## config.mk

```make
export PLATFORM = ihp-sg13g2
export DESIGN_NAME = dbus_mmio
export DESIGN_NICKNAME = d
export VERILOG_FILES = /design/src/rtl/dbus_pkg.sv /design/src/rtl/uart_tx.sv /design/src/rtl/dbus_mmio.sv
export SDC_FILE = /design/constraint.sdc
export NUM_CORES = 2
export LEC_CHECK = 0
export ABC_AREA = 1
export ABC_CLOCK_PERIOD_IN_PS = 1990
export BUFFER_PORTS_ARGS = -buffer_cell sg13g2_buf_2
export CORE_MARGIN = 35
export CORE_UTILIZATION = 40
export DETAILED_ROUTE_END_ITERATION = 12
export PLACE_DENSITY_LB_ADDON = 0.1
export SYNTH_ARGS = -nofsm -noshare
export SYNTH_HDL_FRONTEND = slang
export SYNTH_SLANG_ARGS = --single-unit
```

## constraint.sdc

```tcl
create_clock -name Clk -period 1.99 [get_ports Clk]
set_clock_uncertainty 0.05 [all_clocks]
set_input_delay 0.398 -clock Clk [delete_from_list [all_inputs] [get_ports Clk]]
set_output_delay 0.398 -clock Clk [all_outputs]
set_load 0.1 [all_outputs]
```

## src/rtl/dbus_pkg.sv

```systemverilog
// Shared definitions for the data-side memory / MMIO subsystem.
// Latency: n/a (types and constants only).
// Backpressure: n/a.
package dbus_pkg;

   // MMIO byte offsets within the I/O region (Daddr[4:0], low two bits zero)
   localparam logic [4:0] OFF_LED    = 5'h00;
   localparam logic [4:0] OFF_SW     = 5'h04;
   localparam logic [4:0] OFF_TCNT   = 5'h08;
   localparam logic [4:0] OFF_TCMP   = 5'h0C;
   localparam logic [4:0] OFF_TXDATA = 5'h10;
   localparam logic [4:0] OFF_STATUS = 5'h14;

   // STATUS register bit positions
   localparam int STAT_BUSY   = 0;
   localparam int STAT_TMATCH = 1;

   typedef enum logic [1:0] {
      TX_IDLE,
      TX_START,
      TX_DATA,
      TX_STOP
   } tx_state_t;

   // One-hot write strobes produced by the address decoder
   typedef struct packed {
      logic ram;
      logic led;
      logic tcnt;
      logic tcmp;
      logic txdata;
      logic status;
   } wr_sel_t;

   // Rebuild the byte offset of an MMIO register from its word index
   function automatic logic [4:0] mmio_off(input logic [2:0] word_idx);
      return {word_idx, 2'b00};
   endfunction

endpackage

```

## src/rtl/uart_tx.sv

```systemverilog
// 8N1 UART transmitter: start bit, 8 data bits LSB first, stop bit.
// Latency: Txd falls on the edge that accepts start; frame is 10*CLK_DIV cycles.
// Backpressure: start is ignored while busy; the caller must poll busy.
module uart_tx
   import dbus_pkg::*;
#(
   parameter int CLK_DIV = 16
) (
   input  logic       Clk,
   input  logic       Clrn,
   input  logic       start,
   input  logic [7:0] data,
   output logic       Txd,
   output logic       busy
);

   localparam int             CW       = $clog2(CLK_DIV);
   localparam logic [CW-1:0]  DIV_LAST = CW'(CLK_DIV - 1);

   tx_state_t     state, state_nxt;
   logic [CW-1:0] div_cnt, div_nxt;
   logic [2:0]    bit_idx, bit_nxt;
   logic [7:0]    shift, shift_nxt;
   logic          bit_end;

   assign bit_end = (div_cnt == DIV_LAST);

   // State, bit-period counter, bit index and shift register
   always_ff @(posedge Clk or negedge Clrn) begin
      if (!Clrn) begin
         state   <= TX_IDLE;
         div_cnt <= '0;
         bit_idx <= '0;
         shift   <= '0;
      end else begin
         state   <= state_nxt;
         div_cnt <= div_nxt;
         bit_idx <= bit_nxt;
         shift   <= shift_nxt;
      end
   end

   // Next-state logic; Txd decoded from state so reset forces it high at once
   always_comb begin
      state_nxt = state;
      div_nxt   = div_cnt;
      bit_nxt   = bit_idx;
      shift_nxt = shift;
      Txd       = 1'b1;
      busy      = 1'b1;
      case (state)
         TX_IDLE: begin
            busy    = 1'b0;
            div_nxt = '0;
            bit_nxt = '0;
            if (start) begin
               state_nxt = TX_START;
               shift_nxt = data;
            end
         end
         TX_START: begin
            Txd = 1'b0;
            if (bit_end) begin
               state_nxt = TX_DATA;
               div_nxt   = '0;
            end else begin
               div_nxt = div_cnt + 1'b1;
            end
         end
         TX_DATA: begin
            Txd = shift[0];
            if (bit_end) begin
               div_nxt   = '0;
               shift_nxt = {1'b0, shift[7:1]};
               if (bit_idx == 3'd7) begin
                  state_nxt = TX_STOP;
                  bit_nxt   = '0;
               end else begin
                  bit_nxt = bit_idx + 3'd1;
               end
            end else begin
               div_nxt = div_cnt + 1'b1;
            end
         end
         TX_STOP: begin
            if (bit_end) begin
               state_nxt = TX_IDLE;
               div_nxt   = '0;
            end else begin
               div_nxt = div_cnt + 1'b1;
            end
         end
         default: state_nxt = TX_IDLE;
      endcase
   end

endmodule

```

## src/rtl/dbus_mmio.sv

```systemverilog
// CPU data port: word RAM plus MMIO (LED, switches, timer, UART TX).
// Latency: reads combinational from Daddr; writes take effect at the Wmem edge.
// Backpressure: none; TXDATA writes while the UART is busy are dropped.
module dbus_mmio
   import dbus_pkg::*;
#(
   parameter int RAM_AW  = 6,
   parameter int CLK_DIV = 16
) (
   input  logic        Clk,
   input  logic        Clrn,
   input  logic [31:0] Daddr,
   input  logic [31:0] Dwrite,
   input  logic        Wmem,
   output logic [31:0] Dread,
   input  logic [15:0] Sw,
   output logic [15:0] Led,
   output logic        Txd
);

   localparam int RAM_WORDS = 2 ** RAM_AW;

   logic [31:0]       ram [RAM_WORDS];
   logic              sel_mmio;
   logic [RAM_AW-1:0] ram_idx;
   logic [4:0]        off;
   wr_sel_t           wr;

   logic [15:0] sw_meta, sw_sync;
   logic [31:0] tcnt, tcmp;
   logic        tmatch;
   logic        tx_busy;

   // Address bits that neither region decodes (aliasing is intentional)
   logic unused_addr_bits;
   assign unused_addr_bits = ^{Daddr[30:RAM_AW+2], Daddr[1:0]};

   assign sel_mmio = Daddr[31];
   assign ram_idx  = Daddr[RAM_AW+1:2];
   assign off      = mmio_off(Daddr[4:2]);

   // Write decode: one strobe per writable target
   always_comb begin
      wr = '0;
      if (Wmem) begin
         if (!sel_mmio) begin
            wr.ram = 1'b1;
         end else begin
            case (off)
               OFF_LED:    wr.led    = 1'b1;
               OFF_TCNT:   wr.tcnt   = 1'b1;
               OFF_TCMP:   wr.tcmp   = 1'b1;
               OFF_TXDATA: wr.txdata = 1'b1;
               OFF_STATUS: wr.status = 1'b1;
               default:    ;
            endcase
         end
      end
   end

   // Data RAM; contents deliberately left unreset
   always_ff @(posedge Clk) begin
      if (wr.ram) ram[ram_idx] <= Dwrite;
   end

   // LED register
   always_ff @(posedge Clk or negedge Clrn) begin
      if (!Clrn)       Led <= '0;
      else if (wr.led) Led <= Dwrite[15:0];
   end

   // Two-flop synchronizer for the asynchronous switch inputs
   always_ff @(posedge Clk or negedge Clrn) begin
      if (!Clrn) begin
         sw_meta <= '0;
         sw_sync <= '0;
      end else begin
         sw_meta <= Sw;
         sw_sync <= sw_meta;
      end
   end

   // Free-running timer, compare value and sticky match (set beats clear)
   always_ff @(posedge Clk or negedge Clrn) begin
      if (!Clrn) begin
         tcnt   <= '0;
         tcmp   <= '1;
         tmatch <= 1'b0;
      end else begin
         tcnt   <= wr.tcnt ? Dwrite : tcnt + 32'd1;
         if (wr.tcmp) tcmp <= Dwrite;
         tmatch <= (tcnt == tcmp) | (tmatch & ~(wr.status & Dwrite[STAT_TMATCH]));
      end
   end

   uart_tx #(
      .CLK_DIV (CLK_DIV)
   ) u_tx (
      .Clk   (Clk),
      .Clrn  (Clrn),
      .start (wr.txdata),
      .data  (Dwrite[7:0]),
      .Txd   (Txd),
      .busy  (tx_busy)
   );

   // Read mux; reflects pre-edge state so a same-cycle write reads old data
   always_comb begin
      Dread = '0;
      if (!sel_mmio) begin
         Dread = ram[ram_idx];
      end else begin
         case (off)
            OFF_LED:  Dread = {16'h0, Led};
            OFF_SW:   Dread = {16'h0, sw_sync};
            OFF_TCNT: Dread = tcnt;
            OFF_TCMP: Dread = tcmp;
            OFF_STATUS: begin
               Dread[STAT_BUSY]   = tx_busy;
               Dread[STAT_TMATCH] = tmatch;
            end
            default:  Dread = '0;
         endcase
      end
   end

endmodule

```

## ihp-sg13g2_excerpts/config.mk

```make
# Some lines of ihp-sg13g2/config.mk
# A value set with ?= is a default, which the design's own settings replace.
export DONT_USE_CELLS += \
sg13g2_lgcp_1 \
sg13g2_sighold \
sg13g2_slgcp_1 \
sg13g2_dfrbp_2
export IO_PLACER_V ?= Metal2
export IO_PLACER_H ?= Metal3
export MIN_ROUTING_LAYER    ?= Metal2
export MAX_ROUTING_LAYER    ?= Metal5
```

## ihp-sg13g2_excerpts/tech.lef

```lef
# Some lines of ihp-sg13g2/lef/sg13g2_tech.lef
LAYER Metal1
  TYPE ROUTING ;
  DIRECTION HORIZONTAL ;
  PITCH 0.42 ;
  WIDTH 0.16 ;
END Metal1
LAYER Metal2
  TYPE ROUTING ;
  DIRECTION VERTICAL ;
  PITCH 0.48 ;
  WIDTH 0.20 ;
END Metal2
LAYER Metal3
  TYPE ROUTING ;
  DIRECTION HORIZONTAL ;
  PITCH 0.42 ;
  WIDTH 0.20 ;
END Metal3
LAYER Metal4
  TYPE ROUTING ;
  DIRECTION VERTICAL ;
  PITCH 0.48 ;
  WIDTH 0.20 ;
END Metal4
LAYER Metal5
  TYPE ROUTING ;
  DIRECTION HORIZONTAL ;
  PITCH 0.42 ;
  WIDTH 0.20 ;
END Metal5
# Some lines of ihp-sg13g2/lef/sg13g2_stdcell.lef
SITE CoreSite
  CLASS CORE ;
  SIZE 0.48 BY 3.78 ;
END CoreSite
```

## ihp-sg13g2_excerpts/setRC.tcl

```tcl
# Some lines of ihp-sg13g2/setRC.tcl
# Resistance in kohm and capacitance in pF, per um of wire. Final timing uses extracted values instead.
set_layer_rc -layer Metal2 -resistance 2.53519E-03 -capacitance 1.69121E-04
set_layer_rc -layer Metal3 -resistance 1.54329E-03 -capacitance 1.82832E-04
set_layer_rc -layer Metal4 -resistance 6.31424E-04 -capacitance 1.66454E-04
set_layer_rc -layer Metal5 -resistance 6.84051E-04 -capacitance 8.57431E-05
set_wire_rc -signal -resistance 2.07259E-03 -capacitance 1.73072E-04
set_wire_rc -clock -resistance 2.48603E-03 -capacitance 1.44812E-04
```

## ihp-sg13g2_excerpts/cells.lib

```liberty
/* Excerpt of the cell library that the flow read, with its values unchanged. It holds, for a
   selection of cell families, the type with the most total area after synthesis. It also covers
   part of the worst setup path after layout. Some of that path's arcs have their delay table, in
   full. Where several tables fit an arc's edges, the slowest sets its delay; tables that set no
   delay on this path are left out. Further tables are examples, with their first few index points
   only. Other cells, attributes and tables are omitted. */
/* ihp-sg13g2/lib/sg13g2_stdcell_typ_1p20V_25C.lib */
library (sg13g2_stdcell_typ_1p20V_25C) {
  delay_model : table_lookup;
  capacitive_load_unit (1,pf);
  leakage_power_unit : "1pW";
  time_unit : "1ns";
  voltage_unit : "1V";
  nom_temperature : 25;
  nom_voltage : 1.2;
  operating_conditions (sg13g2_stdcell_typ_1p20V_25C) {
    process : 1;
    temperature : 25;
    voltage : 1.2;
  }
  power_lut_template (POWER_7x7ds1) {
    variable_1 : input_transition_time;
    variable_2 : total_output_net_capacitance;
  }
  lu_table_template (TIMING_DELAY_7x7ds1) {
    variable_1 : input_net_transition;
    variable_2 : total_output_net_capacitance;
  }
  power_lut_template (passive_POWER_7x1ds1) {
    variable_1 : input_transition_time;
  }
  cell (sg13g2_a22oi_1) {
    area : 10.8486;
    pin (Y) {
      direction : "output";
      function : "!((A1*A2)+(B1*B2))";
      timing () {
        related_pin : "B1";
        timing_sense : negative_unate;
        timing_type : combinational;
        when : "(A1 * !A2)";
        cell_rise (TIMING_DELAY_7x7ds1) {
          index_1 ("0.0186, 0.0966, 0.174, 0.3294, 0.6408, 1.263, 2.5074");
          index_2 ("0.001, 0.0234, 0.039, 0.0648, 0.108, 0.18, 0.3");
          values ( \
            "0.0570122, 0.189285, 0.279486, 0.428416, 0.677611, 1.09264, 1.78424", \
            "0.0875936, 0.225227, 0.315707, 0.46484, 0.714441, 1.12967, 1.82213", \
            "0.108453, 0.259634, 0.350844, 0.499918, 0.749359, 1.16515, 1.85599", \
            "0.1374, 0.321113, 0.41991, 0.572738, 0.822456, 1.23777, 1.92887", \
            "0.176961, 0.416226, 0.535882, 0.70812, 0.969771, 1.38781, 2.07851", \
            "0.227735, 0.547114, 0.701041, 0.916426, 1.22169, 1.67299, 2.37297", \
            "0.292571, 0.718108, 0.926576, 1.20906, 1.60081, 2.14383, 2.92616" \
          );
        }
      }
    }
    pin (A1) {
      direction : "input";
      capacitance : 0.00310361;
      rise_capacitance : 0.00308057;
      fall_capacitance : 0.00312665;
    }
    pin (A2) {
      direction : "input";
      capacitance : 0.00309569;
      rise_capacitance : 0.00314706;
      fall_capacitance : 0.00304433;
    }
    pin (B1) {
      direction : "input";
      capacitance : 0.00303787;
      rise_capacitance : 0.00317505;
      fall_capacitance : 0.0029007;
    }
    pin (B2) {
      direction : "input";
      capacitance : 0.00301539;
      rise_capacitance : 0.00307879;
      fall_capacitance : 0.002952;
    }
  }
  cell (sg13g2_dfrbpq_1) {
    area : 48.9888;
    cell_leakage_power : 510.516;
    pin (Q) {
      direction : "output";
      function : "IQ";
    }
    pin (CLK) {
      direction : "input";
      capacitance : 0.00276968;
      rise_capacitance : 0.00296935;
      fall_capacitance : 0.00253673;
      internal_power () {
        rise_power (passive_POWER_7x1ds1) {
          index_1 ("0.0186, 0.0966");
          values ( \
            "0.0110468, 0.0106605" \
          );
        }
      }
    }
    pin (D) {
      direction : "input";
      capacitance : 0.00141962;
      rise_capacitance : 0.00140953;
      fall_capacitance : 0.00142972;
    }
    pin (RESET_B) {
      direction : "input";
      capacitance : 0.00508666;
      rise_capacitance : 0.00509659;
      fall_capacitance : 0.00507838;
    }
    ff (IQ,IQN) {
      clear : "RESET_B'";
      clocked_on : "CLK";
      next_state : "D";
    }
  }
  cell (sg13g2_nand2_1) {
    area : 7.2576;
    cell_leakage_power : 81.2456;
    pin (Y) {
      direction : "output";
      function : "!(A*B)";
    }
    pin (A) {
      direction : "input";
      capacitance : 0.00288593;
      rise_capacitance : 0.00292764;
      fall_capacitance : 0.00284422;
    }
    pin (B) {
      direction : "input";
      capacitance : 0.00297812;
      rise_capacitance : 0.00309603;
      fall_capacitance : 0.0028602;
    }
  }
  cell (sg13g2_nand4_1) {
    area : 10.8864;
    pin (Y) {
      direction : "output";
      function : "!(A*B*C*D)";
      timing () {
        related_pin : "B";
        timing_sense : negative_unate;
        timing_type : combinational;
        cell_fall (TIMING_DELAY_7x7ds1) {
          index_1 ("0.0186, 0.0966, 0.174, 0.3294, 0.6408, 1.263, 2.5074");
          index_2 ("0.001, 0.0234, 0.039, 0.0648, 0.108, 0.18, 0.3");
          values ( \
            "0.0712232, 0.249198, 0.371532, 0.573904, 0.912287, 1.4768, 2.41725", \
            "0.0971045, 0.281225, 0.404159, 0.607289, 0.945852, 1.51009, 2.45048", \
            "0.115536, 0.311595, 0.435433, 0.638403, 0.97753, 1.54208, 2.48256", \
            "0.142168, 0.366828, 0.495835, 0.701153, 1.0408, 1.60588, 2.54714", \
            "0.179651, 0.458491, 0.602686, 0.821321, 1.16821, 1.73442, 2.67545", \
            "0.235331, 0.597597, 0.774187, 1.02576, 1.4034, 1.98936, 2.93715", \
            "0.322433, 0.80121, 1.02814, 1.34115, 1.78887, 2.44142, 3.4374" \
          );
        }
      }
    }
    pin (A) {
      direction : "input";
      capacitance : 0.00287103;
      rise_capacitance : 0.00290247;
      fall_capacitance : 0.00283958;
    }
    pin (B) {
      direction : "input";
      capacitance : 0.00301034;
      rise_capacitance : 0.00310698;
      fall_capacitance : 0.00291369;
    }
    pin (C) {
      direction : "input";
      capacitance : 0.00302907;
      rise_capacitance : 0.00313842;
      fall_capacitance : 0.00291972;
    }
    pin (D) {
      direction : "input";
      capacitance : 0.00299934;
      rise_capacitance : 0.00312127;
      fall_capacitance : 0.00287742;
    }
  }
  cell (sg13g2_o21ai_1) {
    area : 9.072;
    cell_leakage_power : 126.64;
    pin (Y) {
      direction : "output";
      function : "!((A1+A2)*B1)";
      internal_power () {
        related_pin : "B1";
        rise_power (POWER_7x7ds1) {
          index_1 ("0.0186, 0.0966, 0.174");
          index_2 ("0.001, 0.0234");
          values ( \
            "0.00172614, 0.00224959", \
            "0.00156982, 0.00200902", \
            "0.00172095, 0.00186158" \
          );
        }
      }
    }
    pin (A1) {
      direction : "input";
      capacitance : 0.00337155;
      rise_capacitance : 0.00346418;
      fall_capacitance : 0.00327892;
    }
    pin (A2) {
      direction : "input";
      capacitance : 0.0033406;
      rise_capacitance : 0.00352754;
      fall_capacitance : 0.00315366;
    }
    pin (B1) {
      direction : "input";
      capacitance : 0.00320963;
      rise_capacitance : 0.00329962;
      fall_capacitance : 0.00311964;
    }
  }
}
```

; ---- Use of the excerpt's cells after synthesis
[synth_cell_usage]
columns = cell, count, area_um2
row1 = dfrbpq_1, 2178, 106697.6
row2 = o21ai_1, 2180, 19777.0
row3 = nand2_1, 2501, 18151.3
row4 = a22oi_1, 920, 9980.7
row5 = nand4_1, 110, 1197.5
row6 = other types (27), 2092, 17463.6
row7 = total, 9981, 173267.6

; ---- Slew, load and delay along the final worst setup path
; Extracted parasitics: loads include the wires, and delays are computed at the effective capacitance, not at the whole load.
[layout_path_start]
path_type = input port to output port
port_arrival_ns = 0.3980
[layout_arcs]
columns = cell, pins, edge_in_out, wire_delay_in_ns, input_transition_ns, fanout, output_load_pF, cell_delay_ns
row1 = buf_16, A to X, fall to fall, 0.0004, 0.0008, 4, 0.0677, 0.0649
row2 = buf_8, A to X, fall to fall, 0.0053, 0.0286, 1, 0.0075, 0.0701
row3 = nand2_2, A to Y, fall to rise, 0.0001, 0.0189, 2, 0.0346, 0.0691
row4 = inv_8, A to Y, rise to fall, 0.0002, 0.0820, 2, 0.0375, 0.0439
row5 = buf_16, A to X, fall to fall, 0.0004, 0.0299, 6, 0.0888, 0.0824
row6 = buf_16, A to X, fall to fall, 0.0039, 0.0327, 4, 0.0513, 0.0784
row7 = buf_8, A to X, fall to fall, 0.0005, 0.0255, 4, 0.0201, 0.0730
row8 = a22oi_1, B1 to Y, fall to rise, 0.0003, 0.0230, 1, 0.0038, 0.0755
row9 = nand2_1, B to Y, rise to fall, 0.0000, 0.0718, 1, 0.0091, 0.0885
row10 = a22oi_1, A1 to Y, fall to rise, 0.0001, 0.0714, 1, 0.0104, 0.1295
row11 = nand4_1, B to Y, rise to fall, 0.0002, 0.1436, 1, 0.0495, 0.5036
row12 = a221oi_1, B1 to Y, fall to rise, 0.0040, 0.5553, 1, 0.0074, 0.2744
row13 = buf_4, A to X, rise to rise, 0.0001, 0.2050, 1, 0.0192, 0.1665
row14 = a22oi_1, B1 to Y, rise to fall, 0.0006, 0.0437, 1, 0.0223, 0.1393
row15 = buf_16, A to X, fall to fall, 0.0005, 0.1760, 1, 0.1066, 0.1434
[layout_path_end]
t_arrival_ns = 2.4205
required_time_ns = 1.5420
setup_slack_ns = -0.8785

==> results_dict.tcl <==
set metrics [dict create \
    status "finished, violations left" \
    violations "max-fanout violations, negative setup slack" \
    start_util_pct 40.27 \
    fin_nets 13910 \
    pwr-share-seq_pct 55.7 \
    grt_max_degree 17 \
    syn_to_final_growth_pct 37.57 \
    core-area_um2 430300 \
    syn_area_um2 173300 \
    rows 173 \
    switchingPower_w 0.02098 \
    final_cell_count_no_fill 13870 \
    die_area_um2 530300 \
    vias_per_cell 6.275 \
    grt_setup_unrepaired "true" \
    post-route-period-util_pct 144.1 \
    grt_pass1_vias 86340 \
    regToRegSetupSlack_ns -0.47 \
    grt.overflow.total 0 \
    power.internal_w 0.09690 \
    hp-class "reg -> reg" \
    hold_viol 0 \
    antenna_found_initial 15 \
    metal2Wirelength_mm 259.8 \
    drv_cap 0 \
    clock_latency_ns 0.47 \
    hp-start "sw_meta[15]$_DFF_PN0_" \
    cts.sinks 2178 \
    synth_top_cell_area_share_pct 61.58 \
    clockPowerShare_pct 37.3 \
    critPathArrivalTime_ns 2.42 \
    port_buffers 106 \
    drt_pre_antenna_iters 5 \
    wl_mm 537.8 \
    h-tree-depth 6 \
    grt_pass1_wl_mm 749.3 \
    irDropWorstVdd_mv 18.63 \
    diodes 0 \
    crit_fanout 6 \
    pwr-share-comb_pct 7.0 \
    pre_cts_slack_ns -1.769 \
    path_class "in -> out" \
    total_power_w 0.1179 \
    drive_gt1_share_pct 16.13 \
    die_height_um 728.2 \
    yosysWarnings 1 \
    powerDensity_nw_per_um2 494.5 \
    dp_hpwl_mm 418.9 \
    placedCellCount 13350 \
    pin_count 132 \
    min_period_ns 2.868 \
    synth_top_area_cell "dfrbpq_1" \
    metal3_length_mm 249.8 \
    utilization_pct 55.40 \
    power_leakage_nw 13820 \
    seq_area_frac_synth_pct 61.58 \
    synth_cell_types 32 \
    hold_end "sw_sync[15]$_DFF_PN0_" \
    vias 87040 \
    wl_metal4_mm 27.58 \
    worst_pin_slew_ns 0.5553 \
    synth_flop_cell "dfrbpq_1" \
    synth.avg_cell_area_um2 17.36 \
    nWellTaps 0 \
    drc 0 \
    maxSlewHeadroom_pct 77.85 \
    stdcell_area_um2 238400 \
    ys_ff_latch 2178 \
    wl_per_cell_um 38.77 \
    report.final.slew_viol_count 0 \
    fp.dieW_um 728.2 \
    setup_slack_ns -0.8785 \
    highest_layer "Metal5" \
    timing.fmax_ghz 0.3486 \
    p_sw_share_pct 17.80 \
    start_kind "primary input" \
    reg2reg_to "tcnt[30]$_DFF_PN0_" \
    grt_usage_pct 12.54 \
    place_area_um2 214700 \
    syn_inst 9981 \
    cts_tree "built" \
    end_kind "output port" \
    setup_viol 96 \
    cp.required_ns 1.54 \
    place_congestion 0.4795 \
    antenna_left 0 \
    synthTopCellsByArea "dfrbpq_1, o21ai_1, nand2_1" \
    drt_iter0_drc 6061 \
    cts.clk_slew.worst_paths_ns 0.03 \
    drv_fanout 1 \
    worstRegToRegCells 18 \
    numCtsBuffers 354 \
    cts_root_buf "buf_16" \
    r2r_start "tcnt[1]$_DFF_PN0_" \
    cts_max_path_buffers 4 \
    hold_path_depth 0 \
]
## area by class of cell
type	instances	area, um^2
fillers	22820	191900
inverters	110	647.7
multi-input cells	6626	59360
tie cells	2048	14860
repair buffers	2507	38610
clock buffers	402	18230
flip-flops and latches	2178	106700
## power by group through the flow
stage / logic (W) / registers (W) / clock network (W)
after global placement: 0.00740 / 0.0661 / 0
after detailed placement: 0.00755 / 0.0661 / 0
after CTS: 0.00785 / 0.0657 / 0.0439
after floorplan: 0.00438 / 0.0658 / 0
after global routing: 0.00896 / 0.0659 / 0.0456
final: 0.00821 / 0.0657 / 0.0440
## registers in the layout, summed over array words and instances, names as in the netlist
name / flops
Led: 16
ram: 2048
sw_meta: 16
sw_sync: 16
tcmp: 32
tcnt: 32
tmatch: 1
u_tx.bit_idx: 3
u_tx.div_cnt: 4
u_tx.shift: 8
u_tx.state: 2
## Yosys cell counts, types with 4 or more instances
cell type	number
nand2_1	2501
o21ai_1	2180
dfrbpq_1	2178
buf_1	1059
a22oi_1	920
a21oi_1	368
nand3_1	142
nand4_1	110
inv_1	109
nor2_1	67
a221oi_1	56
nor3_1	52
a21o_1	51
nor4_1	42
nor2b_1	36
and2_1	24
xor2_1	23
nand2b_1	16
xnor2_1	12
or4_1	7
nand3b_1	6
nor3_2	6
buf_4	4
## through the flow
step                TNS (ns)  hold WS (ns)
detailed placement  -1016.68        0.1342
global route          -36.49       0.02813
CTS                   -29.87       0.02919
floorplan             -4.402        0.1336
global placement    -1035.21        0.1346
finish                -27.81        0.1383
## metal layers
metal   track usage, %  vias to the layer above
Metal5         0.02385                        -
Metal4          0.5228                       54
Metal2           28.85                    41960
Metal3           21.39                     2788
Metal1               -                    42240
## cells in the final DEF, fill, tap and decap left out, types with 31 or more instances in the layout
cell type	instances
nand2_1	2473
o21ai_1	2180
dfrbpq_1	2177
tiehi	2048
a22oi_1	920
buf_1	837
buf_16	623
buf_2	496
buf_4	454
buf_8	451
a21oi_1	296
nand3_1	142
nand4_1	110
inv_1	91
a21oi_2	72
a221oi_1	56
nor2_1	53
a21o_1	49
dlygate4sd3_1	48
nor4_2	37
nor2b_1	33
nand2_2	31
nor3_2	31
## worst max path at each step
stage | slack [ns] | cells after the start | end | from
2_1_floorplan | -0.26 | 12 | Dread[7] | Daddr[3]
4_1_cts | -1.05 | 17 | Dread[22] | Daddr[2]
3_5_place_dp | -1.77 | 17 | Dread[22] | Daddr[2]
5_1_grt | -1.04 | 17 | Dread[22] | Daddr[2]
3_3_place_gp | -1.82 | 17 | Dread[22] | Daddr[2]
6_report | -0.88 | 15 | Dread[19] | Daddr[2]
## kinds of logic after synthesis
kind of cell,count (synthesis),synth area share (%)
AO/OA/AOI/OAI,3575,19.94
XOR/XNOR,35,0.2932
buffers and inverters,1176,4.848
flip-flops,2178,61.58
other,1,0.004189
AND/OR/NAND/NOR,3016,13.33
## timing repair
| item | in CTS | in global routing |
|---|---|---|
| hold buffers | 48 | 0 |
| resized for setup | 254 | 263 |
| pin swaps | 111 | 219 |
| endpoints found under the setup margin | 380 | 84 |
| gates cloned | 0 | 0 |
| setup buffers | 54 | 41 |
| endpoints found under the hold margin | 63 | 0 |
## critical path, stage by stage
cell      delay [ns]
buf_16          0.06
buf_8           0.07
nand2_2         0.07
inv_8           0.04
buf_16          0.08
buf_16          0.08
buf_8           0.07
a22oi_1         0.08
nand2_1         0.09
a22oi_1         0.13
nand4_1         0.50
a221oi_1        0.27
buf_4           0.17
a22oi_1         0.14
buf_16          0.14
Note: power is estimated with default switching activity, not from simulation.
